**src/rtl/subseq_sched_pkg.sv**
```systemverilog
// Shared types and defaults for the round-robin subseq_sum scheduler.
// Kept in one place so the top and the arbiter agree on widths.
package subseq_sched_pkg;

  typedef enum logic [2:0] {IDLE, CLR, FEED, WAIT, DONE} state_t;

  localparam int N_REQ_DEF     = 2;
  localparam int FRAME_LEN_DEF = 8;
  localparam int DW_DEF        = 8;
  localparam int SW_DEF        = 12;
  localparam int TIMEOUT_DEF   = 200;

  // Counter width able to hold 0..n-1, never narrower than one bit.
  function automatic int cnt_width(input int n);
    return (n < 2) ? 1 : $clog2(n);
  endfunction

endpackage

```
**src/rtl/subseq_sum_sched_rr_arbiter.sv**
```systemverilog
// Combinational round-robin arbiter: the first asserted request strictly
// after last_grant wins, so the previous winner has the lowest priority.
module rr_arbiter #(
  parameter int N_REQ = 2,
  parameter int IW    = $clog2(N_REQ)
) (
  input  logic [N_REQ-1:0] req,
  input  logic [IW-1:0]    last_grant,
  output logic [N_REQ-1:0] grant,
  output logic [IW-1:0]    grant_idx,
  output logic             any
);

  logic [IW-1:0]    rot_idx [N_REQ];
  logic [N_REQ-1:0] rot_req;

  // rot_req[k] is the request k+1 positions after last_grant (modulo N_REQ).
  for (genvar gi = 0; gi < N_REQ; gi++) begin : g_rot
    logic [IW:0] raw;
    assign raw         = {1'b0, last_grant} + (IW+1)'(gi + 1);
    assign rot_idx[gi] = (raw >= (IW+1)'(N_REQ)) ? IW'(raw - (IW+1)'(N_REQ)) : IW'(raw);
    assign rot_req[gi] = req[rot_idx[gi]];
  end

  always_comb begin
    grant     = '0;
    grant_idx = '0;
    any       = 1'b0;
    for (int k = 0; k < N_REQ; k++) begin
      if (!any && rot_req[k]) begin
        any       = 1'b1;
        grant_idx = rot_idx[k];
      end
    end
    if (any) grant[grant_idx] = 1'b1;
  end

endmodule

```
**src/rtl/subseq_sum_sched.sv**
```systemverilog
// Shares one subseq_sum engine among N_REQ frame sources: grant, clear the
// engine, stream one frame, then wait for the result or a timeout.
module subseq_sum_sched
  import subseq_sched_pkg::*;
#(
  parameter int N_REQ     = N_REQ_DEF,
  parameter int FRAME_LEN = FRAME_LEN_DEF,
  parameter int DW        = DW_DEF,
  parameter int SW        = SW_DEF,
  parameter int TIMEOUT   = TIMEOUT_DEF
) (
  input  logic                     clk,
  input  logic                     rst,
  input  logic [N_REQ-1:0]         req_valid,
  input  logic [N_REQ*DW-1:0]      req_data,
  output logic [N_REQ-1:0]         req_ready,
  output logic                     eng_rst,
  output logic                     eng_valid_in,
  output logic [DW-1:0]            eng_data_in,
  input  logic                     eng_valid_out,
  input  logic [SW-1:0]            eng_max_sum,
  output logic                     res_valid,
  input  logic                     res_ready,
  output logic [$clog2(N_REQ)-1:0] res_id,
  output logic [SW-1:0]            res_sum,
  output logic                     res_err
);

  localparam int IW = $clog2(N_REQ);
  localparam int BW = cnt_width(FRAME_LEN);
  localparam int TW = cnt_width(TIMEOUT);

  state_t           state_reg;
  logic [IW-1:0]    grant_id_reg;
  logic [IW-1:0]    last_grant_reg;
  logic [N_REQ-1:0] grant_oh_reg;
  logic [BW-1:0]    beat_cnt_reg;
  logic [TW-1:0]    to_cnt_reg;

  logic [N_REQ-1:0] arb_oh;
  logic [IW-1:0]    arb_idx;
  logic             arb_any;
  logic             beat;
  logic [DW-1:0]    sample;

  rr_arbiter #(
    .N_REQ(N_REQ),
    .IW   (IW)
  ) u_arb (
    .req       (req_valid),
    .last_grant(last_grant_reg),
    .grant     (arb_oh),
    .grant_idx (arb_idx),
    .any       (arb_any)
  );

  // Decoded from state so an async reset drops the acknowledge immediately.
  assign req_ready = (state_reg == FEED) ? grant_oh_reg : '0;
  assign beat      = |(req_valid & req_ready);
  assign sample    = req_data[int'(grant_id_reg)*DW +: DW];

  always_ff @(posedge clk or negedge rst) begin
    if (!rst) begin
      state_reg      <= IDLE;
      grant_id_reg   <= '0;
      grant_oh_reg   <= '0;
      last_grant_reg <= IW'(N_REQ - 1);
      beat_cnt_reg   <= '0;
      to_cnt_reg     <= '0;
      eng_rst        <= 1'b1;
      eng_valid_in   <= 1'b0;
      eng_data_in    <= '0;
      res_valid      <= 1'b0;
      res_id         <= '0;
      res_sum        <= '0;
      res_err        <= 1'b0;
    end else begin
      case (state_reg)
        IDLE: begin
          eng_rst      <= 1'b0;
          eng_valid_in <= 1'b0;
          if (arb_any) begin
            grant_id_reg <= arb_idx;
            grant_oh_reg <= arb_oh;
            eng_rst      <= 1'b1;  // high during the CLR cycle only
            state_reg    <= CLR;
          end
        end
        CLR: begin
          eng_rst      <= 1'b0;
          eng_valid_in <= 1'b0;
          beat_cnt_reg <= '0;
          state_reg    <= FEED;
        end
        FEED: begin
          eng_valid_in <= beat;
          if (beat) begin
            eng_data_in <= sample;
            if (beat_cnt_reg == BW'(FRAME_LEN - 1)) begin
              to_cnt_reg <= '0;
              state_reg  <= WAIT;
            end else begin
              beat_cnt_reg <= beat_cnt_reg + 1'b1;
            end
          end
        end
        WAIT: begin
          eng_valid_in <= 1'b0;
          to_cnt_reg   <= to_cnt_reg + 1'b1;
          if (eng_valid_out) begin
            res_sum   <= eng_max_sum;
            res_err   <= 1'b0;
            res_id    <= grant_id_reg;
            res_valid <= 1'b1;
            state_reg <= DONE;
          end else if (to_cnt_reg == TW'(TIMEOUT - 1)) begin
            res_sum   <= '0;
            res_err   <= 1'b1;
            res_id    <= grant_id_reg;
            res_valid <= 1'b1;
            state_reg <= DONE;
          end
        end
        DONE: begin
          if (res_ready) begin
            res_valid      <= 1'b0;
            last_grant_reg <= grant_id_reg;
            state_reg      <= IDLE;
          end
        end
        default: state_reg <= IDLE;
      endcase
    end
  end

endmodule

```
**config.mk**
```make
export PLATFORM = ihp-sg13g2
export DESIGN_NAME = subseq_sum_sched
export DESIGN_NICKNAME = d
export VERILOG_FILES = /design/src/rtl/subseq_sched_pkg.sv /design/src/rtl/subseq_sum_sched_rr_arbiter.sv /design/src/rtl/subseq_sum_sched.sv
export SDC_FILE = /design/constraint.sdc
export NUM_CORES = 1
export LEC_CHECK = 0
export ABC_AREA = 0
export BUFFER_PORTS_ARGS = -buffer_cell sg13g2_buf_2
export CAP_MARGIN = 30
export CORE_AREA = 17 17 102 105
export CTS_CLUSTER_DIAMETER = 200
export DETAILED_ROUTE_END_ITERATION = 16
export DIE_AREA = 0 0 119 122
export GPL_ROUTABILITY_DRIVEN = 1
export GPL_TIMING_DRIVEN = 0
export PLACE_DENSITY_LB_ADDON = 0.08
export SETUP_SLACK_MARGIN = 0.2
export SKIP_CTS_REPAIR_TIMING = 1
export SLEW_MARGIN = 10
export SYNTH_ARGS = -nofsm -noshare
export SYNTH_HDL_FRONTEND = slang
export SYNTH_SLANG_ARGS = --single-unit
```
**constraint.sdc**
```tcl
create_clock -name clk -period 1.5 [get_ports clk]
set_input_delay 0.225 -clock clk [delete_from_list [all_inputs] [get_ports clk]]
set_output_delay 0.225 -clock clk [all_outputs]
set_load 0.01 [all_outputs]
```
==> flow_metrics.env, run 1 <==
export IMPL_status="finished, final reports clean"
export IMPL_syn2layout_area_growth_pct=25.6
export IMPL_cp_start_kind="flop"
export IMPL_ys_flop_type="dfrbpq_1"
export IMPL_gp_congestion=0.503
export IMPL_crit_type="reg2reg"
export IMPL_critPathMaxFanout=8
export IMPL_drv_fanout=0
export IMPL_fillers=373
export IMPL_io_buffers=60
export IMPL_largest_register_ff_count=12
export IMPL_num_nets_final=343
export IMPL_die_y_um=122
export IMPL_synth_comb_area_leader="simple AND/OR/NAND/NOR gates"
export IMPL_vias_per_cell=5.53
export IMPL_worstPathRequired_ns=1.61
export IMPL_n_antenna_cell=0
export IMPL_synth_most_common_cell="dfrbpq_1"
export IMPL_cts_buffers=9
export IMPL_dp_hpwl_mm=5.60
export IMPL_io_pins=61
export IMPL_syn_inst=217
export IMPL_period_share_pct=82.4
export IMPL_clock_sinks=42
export IMPL_postRouteAntennaNets=0
export IMPL_drtIter0Drc=78
export IMPL_stdcell_count=313
export IMPL_seq_power_share_pct=57.1
export IMPL_synth_xor_xnor_area_share_pct=2.00
export IMPL_postPlaceCellArea_um2=4280
export IMPL_mappedNetlistArea_um2=3620
export IMPL_clkLatencyLatePin_ns=0.23
export IMPL_fp_row_count=22
export IMPL_finalHoldViolations=0
export IMPL_initial_core_util_pct=51.6
export IMPL_arrival_ns=1.35
export IMPL_period_needed_ns=1.24
export IMPL_ctsLongestPathBuffers=2
export IMPL_dpl_cell_count=293
export IMPL_max_freq_ghz=0.809
export IMPL_design_area_um2=4550
export IMPL_fp_coreArea_um2=7030
export IMPL_grt_overflow=0
export IMPL_p_switching_w=0.00119
export IMPL_wl_per_cell_um=23.1
export IMPL_die_area_um2=14500
export IMPL_power_leakage_nw=178
export IMPL_synth_compound_area_share_pct=14.3
export IMPL_drc=0
export IMPL_yosys_area_share_simple_pct=19.3
export IMPL_cap_violations=0
export IMPL_p_per_area_nw_per_um2=942
export IMPL_vias=1730
export IMPL_finClkSkew_ns=0.00551
export IMPL_yosysWarnings=1
export IMPL_peakVddDrop_v=0.00640
export IMPL_total_power_w=0.00429
export IMPL_fin_setup_tns_ns=0
export IMPL_setup_viol_count_final=0
export IMPL_rsz0062_at_grt="no"
export IMPL_drive_above_1_share_pct=28.1
export IMPL_grt_usage_pct=7.12
export IMPL_synth_top_area_cell="dfrbpq_1"
export IMPL_wirelength_mm=7.23
export IMPL_p_sw_share_pct=27.7
export IMPL_cts_max_level=3
export IMPL_yosysUniqueCellTypes=30
export IMPL_first_global_vias=1803
export IMPL_maxSlewHeadroom_pct=87.6
export IMPL_syn_nets=251
export IMPL_ys_ff_latch=42
export IMPL_clock_power_share_pct=11.5
export IMPL_worst_pin_slew_ns=0.311
export IMPL_grt_antenna_before_repair=0
export IMPL_yosysSeqAreaShare_pct=56.8
export IMPL_yosys_top_cells_area="dfrbpq_1, a21oi_1, o21ai_1"
export IMPL_yosysTopAreaCellShare_pct=56.8
export IMPL_cts_tree="done"
export IMPL_grt_max_degree=9
export IMPL_cts_root_buf="buf_4"
export IMPL_worstSetupEndpointType="flop"
export IMPL_wl_metal4_um=117
export IMPL_slew_violations=0
export IMPL_wirelength_metal2_mm=3.88
export IMPL_grt_first_pass_wirelength_mm=11.1
export IMPL_wl_metal3_mm=3.23
export IMPL_internal_power_w=0.00310
export IMPL_dr_pass1_iters=4
export IMPL_taps=0
export IMPL_clk_pin_slew_ns=0.04
export IMPL_hp_class="in2reg"
export IMPL_combPwrFrac_pct=31.5
export IMPL_synthMuxAreaShare_pct=1.50
export IMPL_syn_area_per_cell_um2=16.7
export IMPL_synth_commonest_cells="dfrbpq_1, a21oi_1, inv_1"
export IMPL_die_x_um=119
-- stage by stage --
step | setup WS (ns) | utilization (%) | hold WS [ns]
after floorplan | 0.465 | - | 0.263
after global routing | 0.202 | 64.8 | 0.132
after CTS | -0.0461 | 63.3 | 0.146
final | 0.265 | 64.8 | 0.155
after detailed placement | -0.0112 | 61.0 | 0.286
after global placement | 0.210 | 59.3 | 0.278
-- final timing paths --
path | start | slack, ns | endpoint | depth (start not counted)
setup / recovery | to_cnt_reg[0] | 0.26 | res_sum[10] | 7
hold / removal | eng_max_sum[3] | 0.16 | res_sum[3] | 3
setup reg to reg | to_cnt_reg[0] | 0.26 | res_sum[10] | 7
hold reg to reg | res_err | 0.29 | res_err | 2
max in group asynchronous | rst | 0.85 | to_cnt_reg[7] | 3
min in group asynchronous | rst | 0.31 | eng_data_in[5] | 2
-- cells in the final DEF (no fill, tap or decap), types with 3 or more instances in the layout --
cell      count
nor3_1        6
and2_1       11
buf_1        18
nand2b_1      3
buf_4        13
a21oi_1      24
xnor2_1       4
buf_2        65
inv_1        29
or2_1         3
nor2_1       20
mux2_1        3
nand3_1       6
a22oi_1       4
a21o_1        3
nand2_1      19
dfrbpq_1     42
o21ai_1      21
-- worst max-delay path, cell delays in order, from the launching register on --
cell      delay, ns
dfrbpq_1       0.23
nand3_1        0.12
buf_4          0.11
or4_1          0.24
a21oi_2        0.12
buf_8          0.10
buf_2          0.12
o21ai_1        0.08
-- final cells by class --
class                           count  area, um^2  area share (%)
Sequential cell                    42        2060            45.2
Buffer                              8        88.9            1.95
Clock inverter                      6        32.7           0.717
Timing Repair Buffer               81         737            16.2
Clock buffer                        9         131            2.87
Multi-Input combinational cell    143        1370            30.2
Inverter                           24         132            2.91
-- layer usage --
metal	GRT usage, %	share of wire, %	vias up
Metal2	18.2	54	764
Metal4	0	1.6	0
Metal5	0	0	-
Metal3	11.2	45	23
Metal1	-	-	943
-- power groups by stage --
stage                     registers (W)  logic (W)  clock network (W)
after detailed placement        0.00246    0.00129                  0
after CTS                       0.00245    0.00130           0.000508
after global routing            0.00249    0.00151           0.000553
final                           0.00245    0.00135           0.000493
after floorplan                 0.00248   0.000716                  0
after global placement          0.00245    0.00123                  0
-- logic make-up (layout without fill, tap and decap cells) --
logic type	count (synthesis)	in the layout
xor gates and xnor gates	5	5
and+or+nand+nor	81	81
DFF	42	42
AOI/OAI and AO/OA	54	54
muxes	3	3
buffers and inverters	32	128
No activity file was read; power rests on OpenSTA's default activity.
==> run 2, diff against run 1 <==
--- a/config.mk
+++ b/config.mk
@@ -5,7 +5,7 @@
 export SDC_FILE = /design/constraint.sdc
 export NUM_CORES = 1
 export LEC_CHECK = 0
-export ABC_AREA = 0
+export ABC_AREA = 1
 export BUFFER_PORTS_ARGS = -buffer_cell sg13g2_buf_2
 export CAP_MARGIN = 30
 export CORE_AREA = 17 17 102 105
==> constraint.sdc (replaced) <==
create_clock -name clk -period 1.2 [get_ports clk]
set_input_delay 0.18 -clock clk [delete_from_list [all_inputs] [get_ports clk]]
set_output_delay 0.18 -clock clk [all_outputs]
set_load 0.01 [all_outputs]
==> run 2 against run 1 <==
Worst hold slack better by 0.020 ns. Routed wire length grew 8.1%. Worst setup slack worse by 0.14 ns. Sequential share of layout area shrank 4.8 points. Clock power rose by 25%. Cell count grew 11%. Critical path depth up 2. First-iteration DRC count up 21%. Combinational power increased by 48%. Final area is 12% higher. Largest cell class unchanged. Largest power group unchanged.
==> flow_metrics.env, run 2 <==
export IMPL_status="finished, final reports clean"
export IMPL_initial_core_util_pct=52.6
export IMPL_crit_type="reg2reg"
export IMPL_rsz0062_at_grt="yes"
export IMPL_gp_congestion=0.530
export IMPL_dr_pass1_iters=4
export IMPL_max_freq_ghz=0.933
export IMPL_grt_busiest_layer="Metal2"
export IMPL_grt_antenna_before_repair=0
export IMPL_die_x_um=119
export IMPL_drc=0
export IMPL_first_global_vias=1821
export IMPL_drv_fanout=0
export IMPL_drtIter0Drc=94
export IMPL_yosysUniqueCellTypes=28
export IMPL_grt_overflow=0
export IMPL_clkLatencyLatePin_ns=0.22
export IMPL_cts_buffers=9
export IMPL_use_metal3_pct=11.4
export IMPL_taps=0
export IMPL_syn2layout_area_growth_pct=38.6
export IMPL_grt_first_pass_wirelength_mm=11.1
export IMPL_r2r_start="state_reg[2]"
export IMPL_synth_most_common_cell="dfrbpq_1"
export IMPL_synth_commonest_cells="dfrbpq_1, nand2_1, o21ai_1"
export IMPL_fillers=319
export IMPL_yosysSeqAreaShare_pct=55.7
export IMPL_num_nets_final=376
export IMPL_maxSlewHeadroom_pct=90.1
export IMPL_syn_area_per_cell_um2=17.1
export IMPL_layout_common_cells="buf_2, buf_1, dfrbpq_1"
export IMPL_mappedNetlistArea_um2=3690
export IMPL_yosysWarnings=1
export IMPL_clock_sinks=42
export IMPL_yosys_top_cells_area="dfrbpq_1, a21o_1, nand2_1"
export IMPL_synth_top_area_cell="dfrbpq_1"
export IMPL_syn_inst=216
export IMPL_finalHoldViolations=0
export IMPL_io_buffers=60
export IMPL_die_y_um=122
export IMPL_setup_ws_ns=0.129
export IMPL_arrival_ns=1.18
export IMPL_period_share_pct=89.3
export IMPL_fp_row_count=22
export IMPL_pre_cts_slack_ns=-0.0498
export IMPL_grt_max_degree=9
export IMPL_postRouteAntennaNets=0
export IMPL_cp_start_kind="flop"
export IMPL_cts_max_level=3
export IMPL_mostFrequentLayoutCell="buf_2"
export IMPL_worst_pin_slew_ns=0.247
export IMPL_worstSetupEndpointType="flop"
export IMPL_drive_above_1_share_pct=37.9
export IMPL_crit_start="state_reg[2]"
export IMPL_n_antenna_cell=0
export IMPL_setup_viol_count_final=0
export IMPL_postPlaceCellArea_um2=4340
export IMPL_globalRoutemetal2Util_pct=17.7
export IMPL_ys_flop_type="dfrbpq_1"
export IMPL_largest_register_ff_count=12
export IMPL_syn_nets=250
export IMPL_vias=1872
export IMPL_vias_per_cell=5.41
export IMPL_peakVddDrop_v=0.00693
export IMPL_critPathMaxStageDelay_ns=0.22
export IMPL_path_cells="nor2_2, nand2_2, nor2_2, nand2_2, nand2_2, buf_1, buf_2, a21oi_2, mux2_1"
export IMPL_grt_usage_pct=7.05
export IMPL_gr_usage_metal4_pct=0
export IMPL_critPathMaxFanout=6
export IMPL_cp_slowest_cell="dfrbpq_2"
export IMPL_wl_per_cell_um=22.6
export IMPL_fp_coreArea_um2=7030
export IMPL_worstPathRequired_ns=1.31
export IMPL_io_pins=61
export IMPL_worstHoldStart="req_data[14]"
export IMPL_power_leakage_nw=160
export IMPL_cap_violations=0
export IMPL_cts_tree="done"
export IMPL_yosysTopAreaCellShare_pct=55.7
export IMPL_wirelength_mm=7.81
export IMPL_finClkSkew_ns=0.00238
export IMPL_period_needed_ns=1.07
export IMPL_cpMostUsedCell="nand2_2"
export IMPL_finalHoldWorstSlack_ns=0.175
export IMPL_slew_violations=0
export IMPL_clk_pin_slew_ns=0.04
export IMPL_design_area_um2=5120
export IMPL_hp_class="in2reg"
export IMPL_cts_root_buf="buf_4"
export IMPL_ctsLongestPathBuffers=2
export IMPL_p_per_area_nw_per_um2=1090
export IMPL_ys_ff_latch=42
export IMPL_dp_hpwl_mm=5.54
export IMPL_die_area_um2=14500
run 2: cell count changes after synthesis, moves of 5 or more:
| cell | previous run | this run |
|---|---|---|
| nor2_1 | 21 | 13 |
| a21oi_1 | 24 | 13 |
| nand2_2 | 0 | 7 |
| nand2_1 | 19 | 26 |
| nand2b_1 | 4 | 14 |
| a21o_1 | 3 | 15 |
| nor2_2 | 0 | 5 |
| inv_1 | 24 | 15 |
run 2: logic make-up (layout without fill, tap and decap cells):
| logic type | Yosys count | in the layout | synth area share (%) |
|---|---|---|---|
| AOI/OAI and AO/OA | 49 | 49 | 13.8 |
| xor gates and xnor gates | 2 | 2 | 0.786 |
| buffers and inverters | 24 | 154 | 5.84 |
| DFF | 42 | 42 | 55.7 |
| muxes | 1 | 1 | 0.491 |
| and+or+nand+nor | 98 | 98 | 23.4 |
run 2: final timing paths:
path	endpoint	cells past startpoint	slack [ns]
setup / recovery	beat_cnt_reg[0]	9	0.13
setup reg to reg	beat_cnt_reg[0]	9	0.13
max in group asynchronous	eng_data_in[6]	4	0.35
min in group asynchronous	to_cnt_reg[0]	2	0.28
hold reg to reg	eng_data_in[6]	2	0.30
hold / removal	eng_data_in[6]	3	0.17
run 2: critical path: cells and delay by family (launching register included):
kind / cells / cell delay, ns
multiplexers: 1 / 0.12
AND/OR/NAND/NOR: 5 / 0.40
flip-flops: 1 / 0.22
buffers and inverters: 2 / 0.15
AO/OA/AOI/OAI: 1 / 0.06
run 2: power by group:
group	internal (W)	switching (W)	total, W
Sequential	0.00272	0.000254	0.00298
Combinational	0.00107	0.000929	0.00200
Clock	0.000291	0.000325	0.000616
run 2: area by class of cell:
cell class | count | area [um^2] | area share (%)
Multi-Input combinational cell | 150 | 1500 | 29.3
Sequential cell | 42 | 2070 | 40.4
Clock inverter | 6 | 32.7 | 0.638
Buffer | 7 | 132 | 2.59
Timing Repair Buffer | 115 | 1150 | 22.5
Clock buffer | 9 | 131 | 2.55
Inverter | 17 | 103 | 2.02
run 2: metrics by stage:
step / utilization, % / setup TNS, ns / instances / total power [W]
after floorplan: - / 0 / 216 / 0.00390
after global placement: 60.3 / 0 / 276 / 0.00446
after detailed placement: 61.8 / -0.0522 / 290 / 0.00453
after CTS: 64.1 / -0.186 / 305 / 0.00514
after global routing: 72.9 / 0 / 346 / 0.00591
final: 72.9 / 0 / 346 / 0.00559
run 2: routing by layer:
metal	vias up	routed length (um)
Metal5	-	0
Metal4	0	248
Metal3	39	3280
Metal2	838	4280
Metal1	995	-
